File: src/rtl/axi_pkg.sv
// Shared AXI channel widths, packed channel payload structs and small sizing helpers.
package axi_pkg;

  localparam int unsigned AXI_ADDR_W = 32;
  localparam int unsigned AXI_DATA_W = 64;
  localparam int unsigned AXI_ID_W   = 4;
  localparam int unsigned AXI_STRB_W = AXI_DATA_W / 8;

  typedef struct packed {
    logic [AXI_ID_W-1:0]   id;
    logic [AXI_ADDR_W-1:0] addr;
    logic [7:0]            len;
    logic [2:0]            size;
    logic [1:0]            burst;
  } axi_aw_t;

  typedef struct packed {
    logic [AXI_DATA_W-1:0] data;
    logic [AXI_STRB_W-1:0] strb;
    logic                  last;
  } axi_w_t;

  typedef struct packed {
    logic [AXI_ID_W-1:0] id;
    logic [1:0]          resp;
  } axi_b_t;

  typedef struct packed {
    logic [AXI_ID_W-1:0]   id;
    logic [AXI_ADDR_W-1:0] addr;
    logic [7:0]            len;
    logic [2:0]            size;
    logic [1:0]            burst;
  } axi_ar_t;

  typedef struct packed {
    logic [AXI_ID_W-1:0]   id;
    logic [AXI_DATA_W-1:0] data;
    logic [1:0]            resp;
    logic                  last;
  } axi_r_t;

  // Payload widths handed to axi_chan_fifo as DATA_WIDTH by the instantiator.
  localparam int unsigned AXI_AW_W = $bits(axi_aw_t);
  localparam int unsigned AXI_W_W  = $bits(axi_w_t);
  localparam int unsigned AXI_B_W  = $bits(axi_b_t);
  localparam int unsigned AXI_AR_W = $bits(axi_ar_t);
  localparam int unsigned AXI_R_W  = $bits(axi_r_t);

  function automatic int unsigned ptr_width(input int unsigned depth);
    return (depth > 1) ? $clog2(depth) : 1;
  endfunction

endpackage

File: src/rtl/fifo_ptr_ctrl.sv
// Read/write pointers with explicit wrap, occupancy count and status flags for a DEPTH-entry
// circular buffer; storage lives in the instantiating module.
module fifo_ptr_ctrl
  import axi_pkg::*;
#(
  parameter int unsigned DEPTH     = 8,
  parameter int unsigned AF_THRESH = DEPTH - 1,
  parameter int unsigned PTR_W     = ptr_width(DEPTH),
  parameter int unsigned LVL_W     = $clog2(DEPTH + 1)
) (
  input  logic             clk_i,
  input  logic             rst_ni,
  input  logic             flush_i,
  input  logic             push_i,
  input  logic             pop_i,
  output logic [PTR_W-1:0] wr_ptr_o,
  output logic [PTR_W-1:0] rd_ptr_o,
  output logic [LVL_W-1:0] level_o,
  output logic             full_o,
  output logic             empty_o,
  output logic             almost_full_o
);

  logic [PTR_W-1:0] wr_ptr_q, wr_ptr_d;
  logic [PTR_W-1:0] rd_ptr_q, rd_ptr_d;
  logic [LVL_W-1:0] count_q, count_d;

  // Explicit compare so non-power-of-two depths wrap correctly.
  function automatic logic [PTR_W-1:0] ptr_inc(input logic [PTR_W-1:0] ptr);
    return (ptr == PTR_W'(DEPTH - 1)) ? '0 : ptr + PTR_W'(1);
  endfunction

  always_comb begin
    wr_ptr_d = wr_ptr_q;
    rd_ptr_d = rd_ptr_q;
    count_d  = count_q;
    if (flush_i) begin
      wr_ptr_d = '0;
      rd_ptr_d = '0;
      count_d  = '0;
    end else begin
      if (push_i) wr_ptr_d = ptr_inc(wr_ptr_q);
      if (pop_i)  rd_ptr_d = ptr_inc(rd_ptr_q);
      unique case ({push_i, pop_i})
        2'b10:   count_d = count_q + LVL_W'(1);
        2'b01:   count_d = count_q - LVL_W'(1);
        default: count_d = count_q;
      endcase
    end
  end

  always_ff @(posedge clk_i) begin
    if (!rst_ni) begin
      wr_ptr_q <= '0;
      rd_ptr_q <= '0;
      count_q  <= '0;
    end else begin
      wr_ptr_q <= wr_ptr_d;
      rd_ptr_q <= rd_ptr_d;
      count_q  <= count_d;
    end
  end

  assign wr_ptr_o      = wr_ptr_q;
  assign rd_ptr_o      = rd_ptr_q;
  assign level_o       = count_q;
  assign full_o        = (count_q == LVL_W'(DEPTH));
  assign empty_o       = (count_q == '0);
  assign almost_full_o = (count_q >= LVL_W'(AF_THRESH));

endmodule

File: src/rtl/axi_chan_fifo.sv
// Single-clock FIFO for one AXI channel payload with optional fall-through bypass,
// occupancy/almost-full reporting and synchronous flush.
module axi_chan_fifo
  import axi_pkg::*;
#(
  parameter int unsigned DATA_WIDTH   = 64,
  parameter int unsigned DEPTH        = 8,
  parameter int unsigned FALL_THROUGH = 0,
  parameter int unsigned AF_THRESH    = DEPTH - 1,
  parameter int unsigned LVL_W        = $clog2(DEPTH + 1)
) (
  input  logic                  clk_i,
  input  logic                  rst_ni,
  input  logic                  flush_i,
  input  logic                  s_valid_i,
  output logic                  s_ready_o,
  input  logic [DATA_WIDTH-1:0] s_data_i,
  output logic                  m_valid_o,
  input  logic                  m_ready_i,
  output logic [DATA_WIDTH-1:0] m_data_o,
  output logic [LVL_W-1:0]      level_o,
  output logic                  almost_full_o,
  output logic                  full_o,
  output logic                  empty_o
);

  localparam int unsigned PtrW = ptr_width(DEPTH);

  logic [DATA_WIDTH-1:0] mem_q [DEPTH];
  logic [PtrW-1:0]       wr_ptr, rd_ptr;
  logic                  full, empty;
  logic                  push, pop, bypass, wr_en, pop_stored;

  fifo_ptr_ctrl #(
    .DEPTH     (DEPTH),
    .AF_THRESH (AF_THRESH),
    .PTR_W     (PtrW),
    .LVL_W     (LVL_W)
  ) u_ptr_ctrl (
    .clk_i         (clk_i),
    .rst_ni        (rst_ni),
    .flush_i       (flush_i),
    .push_i        (wr_en),
    .pop_i         (pop_stored),
    .wr_ptr_o      (wr_ptr),
    .rd_ptr_o      (rd_ptr),
    .level_o       (level_o),
    .full_o        (full),
    .empty_o       (empty),
    .almost_full_o (almost_full_o)
  );

  // Ready comes from registered count only: no m_ready_i -> s_ready_o path.
  assign s_ready_o = ~full & ~flush_i;
  assign push      = s_valid_i & s_ready_o;

  always_comb begin
    bypass    = 1'b0;
    m_valid_o = ~empty;
    if (FALL_THROUGH != 0) begin
      bypass    = empty & s_valid_i & ~flush_i;
      m_valid_o = (~empty | s_valid_i) & ~flush_i;
    end
    m_data_o = bypass ? s_data_i : mem_q[rd_ptr];
  end

  assign pop        = m_valid_o & m_ready_i & ~flush_i;
  // A bypassed beat consumed the same cycle never touches storage.
  assign wr_en      = push & ~(bypass & m_ready_i);
  assign pop_stored = pop & ~empty;

  always_ff @(posedge clk_i) begin
    if (wr_en) mem_q[wr_ptr] <= s_data_i;
  end

  assign full_o  = full;
  assign empty_o = empty;

endmodule

File: config.mk
export PLATFORM = ihp-sg13g2
export DESIGN_NAME = axi_chan_fifo
export DESIGN_NICKNAME = d
export VERILOG_FILES = /design/src/rtl/axi_pkg.sv /design/src/rtl/fifo_ptr_ctrl.sv /design/src/rtl/axi_chan_fifo.sv
export SDC_FILE = /design/constraint.sdc
export NUM_CORES = 1
export LEC_CHECK = 0
export BUFFER_PORTS_ARGS = -buffer_cell sg13g2_buf_2
export CORE_ASPECT_RATIO = 0.75
export CORE_MARGIN = 22
export CORE_UTILIZATION = 30
export DETAILED_ROUTE_END_ITERATION = 10
export PLACE_DENSITY_LB_ADDON = 0.15
export RECOVER_POWER = 100
export SLEW_MARGIN = 25
export SYNTH_ARGS = -nofsm -noshare
export SYNTH_HDL_FRONTEND = slang
export SYNTH_SLANG_ARGS = --single-unit
export TNS_END_PERCENT = 30
File: constraint.sdc
create_clock -name clk_i -period 1.4 [get_ports clk_i]
set_clock_uncertainty 0.1 [all_clocks]
set_input_delay 0.28 -clock clk_i [delete_from_list [all_inputs] [get_ports clk_i]]
set_output_delay 0.28 -clock clk_i [all_outputs]
set_load 0.005 [all_outputs]
==> summary.md, run 1 <==
The share of the Yosys chip area taken by registers is 57.6%. Setup repair after global routing could not meet its margin everywhere. Averaged over all synthesized cells, the footprint is 30.4 µm². The die area was 185000 µm²; the per-cell via count in the routed design was 5.70. The buffer type at the clock tree root is sg13g2_buf_16. The number of max-fanout violations in the final report was 1. The biggest area contributor in the post-synthesis netlist is sg13g2_dfrbpq_1.

With fillers left out, the area of the finished cells amounts to 56100 µm². The number of nets with antenna violations after routing came out at 0. The minimum hold slack was 0.0936 ns.

The overall power of the completed layout came out at 39.0 mW. The element type at the critical path end is an output port. At the end of the flow, the number of nets in the layout was 2353. Library cell appearing most often on the critical path: sg13g2_buf_16. The H-tree generated during clock tree synthesis spans 4 levels. In the layout the commonest cells are sg13g2_mux2_1, sg13g2_tiehi, sg13g2_dfrbpq_1. The logs give 44700 µm² for the combined area of all synthesized cells and 142 for the number of placed I/O pins. The total routing resource utilization after global routing is 5.88%. For this run, the slowest stage of the critical path takes 0.24 ns. Routability-driven placement finished with a final weighted congestion of 0.482. After clock tree synthesis, the clock-pin slew on the worst setup and hold paths is 0.02 ns. The die is 489 µm wide.

The logs give 83 for the number of buffers created by CTS and 50700 µm² for the total placed instance area. The portion of synthesized cell area occupied by the leading cell type came out at 57.6%. The wire length of the first global-routing pass is 122 mm. The largest net degree at the start of global routing was 17. The run finished, with violations left. The total overflow left after global routing is 0.

Power density over the cells: 694 nW/µm². Fill cells in the final layout number 8687. Synthesis handed over a netlist of 1467 instances. For the sum of net half-perimeters after detailed placement, the log shows 61.5 mm. Counting along the longest clock path gives a buffer depth of 3. The initial antenna violation count came out at 0. The post-synthesis register bit count was 525. The path class of the lowest-slack min-delay path was in -> reg.

For the normalized max-slew margin, the log shows 88.0%. The post-synthesis to final-layout area growth came out at 25.7%. The via count of the first global-routing pass was 15.2k.

In this run the vertical extent of the chip is 378 µm. Of the available clock period, the critical path in the final layout requires 122%. STA puts the critical path data required time at 1.02 ns. The total buffers and inverters traversed by the critical path came out at 4.

The final period demand of the worst path works out to 1.70 ns. The slowest stage of the critical path is the sg13g2_mux4_1 cell. The core region is 148000 µm². The kind of start point of the critical path was a flop. The tools report the first-pass detailed-route iteration total as 4.

Data on the critical path arrives at its endpoint at 1.32 ns. The signal on the critical path passes through buf_8, buf_16, buf_16, mux4_1, mux2_2, buf_2. The tapcell count was 0; the number of DRC markers in iteration 0 was 373. The transition time at the pin with the least slew margin is 0.302 ns, and the number of warnings printed during yosys synthesis is 1.

The achievable clock frequency was 0.587 GHz. The count of final setup violators came out at 235. The share of layout cells above drive strength 1 was 19.8%. Post-detailed-route wirelength per cell: 36.5 µm. Wires add up to 83.7 mm. Class of the most critical setup path: reg -> out. For this block, the via count after detailed routing is 13.1k. The run gives 0 as the number of antenna diodes. The number of hold buffers added after CTS was 0. Ranked by total cell area, the synthesized netlist is headed by sg13g2_dfrbpq_1, sg13g2_mux2_1, sg13g2_mux4_1. In the synthesized netlist the dominant register cell turns out to be sg13g2_dfrbpq_1. Setup slack after layout: -0.304 ns.

For the post-synthesis cell type count, the log shows 32. The placement row count is 88, and the effective utilization at floorplan is 30.2%. For this design the static power due to leakage is 6220 nW. For this run, design rule violations remaining after detail routing come to 0. The largest driver fanout on the critical path came out at 7. The logs give 0 for the total count of hold-check failures in the final report and 9010 µV for the worst supply voltage drop on vdd. Clock latency on the worst-skew pair, taken at its later pin, is 0.34 ns. The checks that failed: fanout limit, setup timing. The final-report max-slew violation count came out at 0. Broken down by cell family, the worst path's largest delay share belongs to multiplexers.

Leaving out fill and tap cells, the most frequent cell in the layout is sg13g2_mux2_1. Max-cap violations in this run came to 0. The count of buffers added on input and output ports is 141. TritonCTS built the clock tree. The tree built by TritonCTS fans out to 525 sinks.
final cells by class:
type,instances,area (µm²),area share (%)
flip-flops and latches,525,25700,45.8
multi-input cells,767,16000,28.6
repair buffers,377,6090,10.9
clock buffers,98,4420,7.88
tie cells,525,3810,6.79
inverters,5,27.2,0.0485
synth_stat cells, types with 5 or more instances:
master / count
sg13g2_nand2_1: 5
sg13g2_buf_8: 35
sg13g2_nand4_1: 5
sg13g2_dfrbpq_1: 525
sg13g2_nand3_1: 5
sg13g2_o21ai_1: 5
sg13g2_nor2_1: 11
sg13g2_buf_16: 24
sg13g2_inv_1: 5
sg13g2_buf_1: 29
sg13g2_mux4_1: 128
sg13g2_buf_4: 5
sg13g2_mux2_1: 577
sg13g2_buf_2: 76
registers in the layout, summed over array words and instances, names as in the netlist, named ones only:
| name | count |
|---|---|
| u_ptr_ctrl.level_o | 4 |
| u_ptr_ctrl.rd_ptr_o | 3 |
| u_ptr_ctrl.wr_ptr_o | 3 |
| mem_q | 512 |
path summary, 6_finish.rpt:
kind | startpoint | end | slack [ns] | depth (start not counted)
max | flop | m_data_o[23] | -0.30 | 6
min | s_data_i[29] | mem_q[4][29] | 0.09 | 2
max reg2reg | u_ptr_ctrl.level_o[2] | mem_q[3][54] | -0.14 | 10
min reg2reg | mem_q[4][59] | mem_q[4][59] | 0.21 | 1
report_power, final:
part	switching, mW	total (mW)	internal, mW
clock network	4.89	15.0	10.1
registers	0.337	21.9	21.6
logic	0.831	2.08	1.25
total	6.06	39.0	32.9
cells by family after synthesis:
kind of cell              count (synthesis)  synth area share [%]
muxes                                   705                  34.4
buffers and inverters                   174                  6.53
other                                     1                0.0163
xor gates and xnor gates                  6                 0.195
DFF                                     525                  57.6
and+or+nand+nor                          45                  1.04
AOI/OAI and AO/OA                        11                 0.256
through the flow:
stage / util (%) / setup slack [ns] / TNS [ns] / cells
5_1_grt: 37.9 / -0.452 / -72.87 / 2297
6_report: 37.9 / -0.304 / -23.42 / 2297
4_1_cts: 37.5 / -0.403 / -24.43 / 2277
3_5_place_dp: 34.2 / -0.417 / -147.58 / 2169
2_1_floorplan: - / 0.0153 / 0 / 1991
3_3_place_gp: 34.2 / -0.425 / -143.35 / 2169
worst register-to-register path: cells and delay by family (launching register included):
family | cells | stage delay (ns)
AOI/OAI and AO/OA | 1 | 0.20
buffers and inverters | 6 | 0.60
DFF | 1 | 0.19
muxes | 1 | 0.13
and+or+nand+nor | 2 | 0.21
repair_timing:
action,CTS,global route
pin swaps,8,7
setup buffers,11,21
resized for setup,48,66
setup endpoints to repair,268,424
cloned,0,0
metal layers:
metal	wire length, µm	GRT usage [%]
Metal4	93	0
Metal3	43300	11.3
Metal5	4	0
Metal2	40300	12.2
(Power assumes the default switching activity.)
==> run 2: changes to the inputs <==
--- a/config.mk
+++ b/config.mk
@@ -10,3 +10,3 @@
 export CORE_MARGIN = 22
-export CORE_UTILIZATION = 30
+export CORE_UTILIZATION = 54
 export DETAILED_ROUTE_END_ITERATION = 10
==> constraint.sdc (replaced) <==
create_clock -name clk_i -period 1.4 [get_ports clk_i]
set_clock_uncertainty 0.1 [all_clocks]
set_input_delay 0.21 -clock clk_i [delete_from_list [all_inputs] [get_ports clk_i]]
set_output_delay 0.21 -clock clk_i [all_outputs]
set_load 0.005 [all_outputs]
==> run 2 against run 1 <==
  * The run still ends with fanout limit, setup timing unresolved
  * Via count rose by 1.4%
  * First-iteration DRC count increased by 17%
  * Worst hold slack got worse by 0.048 ns
  * Global-route usage rose by 2.9 points
  * Critical path type unchanged
  * Highest routed layer unchanged
==> summary.md, run 2 (same netlist as run 1, synthesis figures left out) <==
The flow ran to the end, but the final reports show violations. The final reports fail on fanout limit, setup timing. The pre-CTS setup slack came out at -0.391 ns (+0.0257 ns).

The number of placed I/O pins was 142 (unchanged); the required time reported for the critical path endpoint was 1.09 ns (+0.07 ns). The per-cell via count in the routed design was 5.74 (+0.73%); the total routing resource utilization after global routing was 8.82% (+2.9 points). The run gives 0 (unchanged) as the total count of hold-check failures in the final report. The height of the die is 293 µm (-23%). The wire length of the first global-routing pass is 114 mm (-6.5%), and the largest driver fanout on the critical path is 7 (unchanged).

Clock insertion delay at the later pin of the skew report: 0.32 ns (-0.02 ns). The leakage power of the design is 2110 nW (-66%). The number of DRC markers in iteration 0 was 437 (+17%). The transition time at the pin with the least slew margin was 0.273 ns (-0.0284 ns). The final period demand of the worst path was 1.67 ns (-0.0372 ns); the placement row count was 65 (-26%).

The global placer's final weighted congestion is 0.498 (+3.4%), and the final wirelength is 75.4 mm (-10%). The run gives 25700 µm² (about the same) as the sequential cell area. The path class of the lowest-slack min-delay path is in -> reg. For the final layout net count, the log shows 2369 (+0.68%).

The total number of H-tree levels was 4 (unchanged); the worst supply voltage drop on vdd was 21000 µV (+130%). The setup slack after layout was -0.267 ns (+0.0372 ns); the power density over the cells was 692 nW/µm² (-0.33%). The run gives 132 µm (+42%) as the routed length on Metal4. The share of layout cells above drive strength 1 is 18.2% (-1.6 points). STA classifies the critical path endpoint as an output port.

Number of buffers between clock root and the deepest sink: 3 (unchanged). The tools report the core footprint as 81500 µm² (-45%). Setup repair after global routing could not meet its margin everywhere. Count of final setup violators: 383 (+63%). The largest register by flop count was mem_q. DRC violations left: 0 (unchanged). Metal2 layer wirelength in the final routing: 41.2 mm (+2.2%). Commonest non-fill, non-tap cell in the layout: sg13g2_mux2_1. The run gives 2149 (-0.92%) as the number of placed instances, taps included.

The total number of clock tree sinks is 525 (unchanged), and the post-detailed-route wirelength per cell is 32.6 µm (-11%). The clock slew seen by the registers of the worst setup and hold paths is 0.02 ns (about the same), and the number of buffers created by CTS is 83 (unchanged). The achievable clock frequency is 0.600 GHz (+2.2%), and the effective utilization at floorplan is 54.8% (+25 points). The critical path arrival was 1.36 ns (+0.04 ns). The normalized max-slew margin is 89.1% (+1.1 points). The kind of start point of the critical path was a flop. The worst setup path is of the reg -> out kind. Width of the die: 376 µm (-23%). In the layout the commonest cells are sg13g2_mux2_1, sg13g2_tiehi, sg13g2_dfrbpq_1. The tools report the first-pass detailed-route iteration total as 4 (unchanged).

The tree is rooted in a sg13g2_buf_16. The sum of net half-perimeters after detailed placement is 54.9 mm (-11%), and the routed length on Metal3 is 34.0 mm (-22%). The number of inserted filler cells in the final layout is 3290 (-62%). The number of I/O port buffers works out to 141 (unchanged).

The tools report the die area as 110000 µm² (-40%). The final-report max-slew violation count is 0 (unchanged), and the largest net degree at the start of global routing is 17 (unchanged). The logs give 15.3k (+0.59%) for the via count of the first global-routing pass and 0 (unchanged) for the initial antenna violation count.

TritonCTS built the clock tree. The setup slack of the most critical reg-to-reg path was -0.12 ns (+0.02 ns). The number of max-fanout violations in the final report was 1 (unchanged); the final global-route overflow total was 0 (unchanged).

The run gives 2313 (+0.70%) as the number of standard cells in the final layout excluding fillers. For the minimum hold slack, the log shows 0.0452 ns (-0.0484 ns). The number of antenna diodes is 0 (unchanged).

The number of nets with antenna violations after routing was 0 (unchanged); the post-route fraction of the period consumed by the critical path was 119% (-2.7 points). The tools report the area of combinational cells with multiple inputs as 16000 µm² (-0.32%). The tapcell count is 0 (unchanged). The post-synthesis to final-layout area growth is 25.6% (about the same). The flip-flop count of the largest register, all copies and words added is 512 (unchanged). The number of maximum-capacitance constraint violations was 0 (unchanged); the via count was 13.3k (+1.4%).
run 2: changes by cell type in the layout (fill, tap and decap cells not counted), moves of 2 or more:
cell and delta:
sg13g2_buf_2 -2, sg13g2_buf_4 +14, sg13g2_buf_8 -31, sg13g2_dlygate4sd3_1 +35, sg13g2_mux2_1 +13, sg13g2_mux2_2 -13
sg13g2_nor4_1 +2, sg13g2_nor4_2 -2
run 2: layout make-up:
class | count | share of cell area (%)
Sequential cell | 525 | 45.9
Multi-Input combinational cell | 767 | 28.5
Clock buffer | 98 | 7.88
Tie cell | 525 | 6.79
Inverter | 5 | 0.0517
Timing Repair Buffer | 393 | 10.9
run 2: worst max-delay path: stages, from the launching register on:
cell	delay, ns
sg13g2_dfrbpq_2	0.22
sg13g2_buf_16	0.10
sg13g2_buf_1	0.11
sg13g2_buf_16	0.09
sg13g2_buf_16	0.07
sg13g2_mux4_1	0.21
sg13g2_mux2_1	0.14
sg13g2_buf_2	0.09
run 2: power breakdown:
group	total (mW)	internal [mW]	switching, mW
Clock	14.8	10.1	4.70
Combinational	2.12	1.28	0.831
Sequential	21.9	21.6	0.349
Total	38.8	32.9	5.88
run 2: what timing repair did:
action	4_1_cts	5_1_grt
hold buffers	30	5
setup buffers	5	28
gates cloned	0	0
pin swaps	1	4
hold endpoints to repair	102	6
resized for setup	57	53
endpoints found under the setup margin	67	226
run 2: per-stage QoR:
stage / util, % / setup TNS (ns) / cell area [µm²] / power, mW
final: 68.8 / -30.76 / 56100 / 38.8
after global routing: 68.8 / -91.22 / 56100 / 39.7
after CTS: 67.9 / -17.26 / 55300 / 38.9
after detailed placement: 61.1 / -27.83 / 49800 / 24.1
after global placement: 61.1 / -21.07 / 49800 / 24.0
after floorplan: - / 0 / 48500 / 23.4
run 2: path summary, 6_finish.rpt:
| kind | cells after the start | end | from |
|---|---|---|---|
| max reg2reg | 7 | mem_q[6][43] | u_ptr_ctrl.level_o[0] |
| min reg2reg | 1 | mem_q[2][11] | mem_q[2][11] |
| max | 7 | m_data_o[62] | flop |
| min | 2 | mem_q[4][52] | s_data_i[52] |
run 2: per-layer routing:
layer,share of wire (%),GRT usage (%),vias to the layer above
Metal1,-,-,7103
Metal4,0.18,0,2
Metal2,55,21.1,6139
Metal5,0.0040,0,-
Metal3,45,14.8,30
==> run 3: changes to the inputs <==
CORE_ASPECT_RATIO = not set   (was 0.75)
==> run 3 against run 2 <==
  * The flow still finishes with violations (fanout limit, setup timing)
  * Clock power about the same
  * Largest cell class unchanged
  * Critical path type unchanged
  * Worst hold slack about the same
  * Sequential share of layout area decreased by 0.18 points
  * Core utilization increased by 0.37 points
==> summary.md, run 3 (same netlist as run 1, synthesis figures left out) <==
The first-pass detailed-route iteration total was 4 (unchanged). The global placer's final weighted congestion was 0.511 (+2.6%); the number of max-fanout violations in the final report was 1 (unchanged). The normalized max-slew margin came out at 87.9% (-1.2 points).

The number of I/O port buffers works out to 141 (unchanged). Kind of start point of the critical path: a flop. The power density over the cells is 689 nW/µm² (-0.48%).

Element type at the critical path end: an output port. The total number of clock tree sinks is 525 (unchanged), and the setup slack after layout is -0.200 ns (+0.0671 ns). The number of antenna diodes came out at 0 (unchanged). The number of inserted filler cells in the final layout is 3234 (-1.7%), and the post-synthesis to final-layout area growth is 26.1%. The logs give 12100 µV (-42%) for the worst supply voltage drop on vdd and 113 mm (-1.1%) for the wire length of the first global-routing pass.

Initial antenna violation count: 0 (unchanged). The run gives 142 (unchanged) as the number of placed I/O pins. The clock slew seen by the registers of the worst setup and hold paths is 0.02 ns (about the same), and the effective utilization at floorplan is 54.9% (+0.079 points). The post-route standard cell area excluding fillers is 56300 µm² (+0.39%), and the final wirelength is 73.6 mm (-2.3%). The flip-flop count of the largest register, all copies and words added is 512 (unchanged), and the DRC violations left is 0 (unchanged).

The area of combinational cells with multiple inputs was 16000 µm² (+0.12%). The path class of the lowest-slack min-delay path was in -> reg. The logs give 17 (unchanged) for the largest net degree at the start of global routing and 2366 (-0.13%) for the final layout net count. The achievable clock frequency is 0.625 GHz (+4.2%), and the height of the die is 332 µm (+13%). In the layout the commonest cells are sg13g2_mux2_1, sg13g2_tiehi, sg13g2_dfrbpq_1.

The library cell used most frequently in the layout, excluding fill and tap cells, is sg13g2_mux2_1. The logs give 3 (unchanged) for the number of buffers between clock root and the deepest sink and 0.0454 ns (+0.000223 ns) for the minimum hold slack. The final cell utilization of the core is 69.2% (+0.37 points), and the die area is 110000 µm² (-0.24%).

The tools report the required time reported for the critical path endpoint as 1.09 ns (about the same). The critical path arrival came out at 1.29 ns (-0.07 ns). The total placed instance area is 49800 µm² (-0.11%). The final period demand of the worst path is 1.60 ns (-0.0671 ns), and the placement row count is 75 (+15%). For the final global-route overflow total, the log shows 0 (unchanged). The tapcell count was 0 (unchanged); the total routing resource utilization after global routing was 8.69% (-0.13 points). The post-detailed-route wirelength per cell was 31.9 µm (-2.1%); the sum of net half-perimeters after detailed placement was 53.5 mm (-2.6%). The largest register by flop count was mem_q.

The total number of H-tree levels is 4 (unchanged). Transition time at the pin with the least slew margin: 0.303 ns (+0.0298 ns). The width of the die is 332 µm (-12%), and the leakage power of the design is 2090 nW (-0.57%).

The largest driver fanout on the critical path was 6 (-1). The total count of hold-check failures in the final report was 0 (unchanged). Number of maximum-capacitance constraint violations: 0 (unchanged).

TritonCTS built the clock tree. The clock insertion delay at the later pin of the skew report was 0.32 ns (about the same); the number of buffers created by CTS was 83 (unchanged). Count of final setup violators: 413 (+7.8%). The run gives -35.07 ns (-4.31 ns) as the setup TNS.

The checks that failed: fanout limit, setup timing. The via count of the first global-routing pass came out at 15.0k (-1.4%). The critical path is of the reg -> out type. The run finished, with violations left. The post-route fraction of the period consumed by the critical path is 114% (-4.8 points), and the share of layout cells above drive strength 1 is 18.2% (+0.024 points). The sequential cell area came out at 25700 µm² (unchanged). The number of nets with antenna violations after routing came out at 0 (unchanged). Setup repair after global routing could not meet its margin everywhere. The final-report max-slew violation count was 0 (unchanged); the core footprint was 81400 µm² (-0.14%). The number of DRC markers in iteration 0 was 424 (-3.0%); the via count was 13.2k (-0.30%). The tree is rooted in a sg13g2_buf_16. The per-cell via count in the routed design came out at 5.73 (-0.17%). The pre-CTS setup slack is -0.168 ns (+0.223 ns).
[run 3: metrics by stage]
| step | power [mW] | cells |
|---|---|---|
| 2_1_floorplan | 23.4 | 1991 |
| 3_3_place_gp | 24.0 | 2144 |
| 3_5_place_dp | 24.1 | 2145 |
| 4_1_cts | 38.9 | 2283 |
| 5_1_grt | 39.7 | 2310 |
| 6_report | 38.8 | 2310 |
[run 3: area by class of cell]
cell class	instances	share of cell area, %
sequential	525	45.7
multi-input combinational	767	28.4
timing repair buffer	390	11.2
clock buffer	98	7.85
tie	525	6.76
inverter	5	0.0580
[run 3: report_power, final]
group | internal, mW | total [mW] | switching (mW)
sequential | 21.6 | 21.9 | 0.347
clock | 10.1 | 14.8 | 4.67
combinational | 1.31 | 2.12 | 0.813
[run 3: critical path, stage by stage (launching register included)]
cell	delay, ns
sg13g2_dfrbpq_2	0.23
sg13g2_buf_16	0.11
sg13g2_buf_16	0.07
sg13g2_buf_16	0.07
sg13g2_mux4_1	0.23
sg13g2_mux2_2	0.16
sg13g2_buf_2	0.09
[run 3: repair_timing]
item / CTS / global route
gates resized for setup: 64 / 75
endpoints found under the setup margin: 112 / 381
hold buffers: 34 / 6
setup buffers: 6 / 22
hold endpoints to repair: 162 / 12
pin swaps: 1 / 7
[run 3: worst paths after layout]
path / start / to / slack, ns / depth (start not counted)
worst max register to register: u_ptr_ctrl.level_o[1] / mem_q[7][6] / -0.18 / 6
worst max-delay path: flop / m_data_o[3] / -0.20 / 6
worst min register to register: mem_q[6][26] / mem_q[6][26] / 0.21 / 1
worst min-delay path: s_data_i[24] / mem_q[1][24] / 0.05 / 2
[run 3: layer usage]
metal,routed length [µm],part of all wire (%),GRT usage [%]
Metal5,0,0,0
Metal3,32200,44,13.9
Metal4,307,0.42,0
Metal2,41200,56,21.6
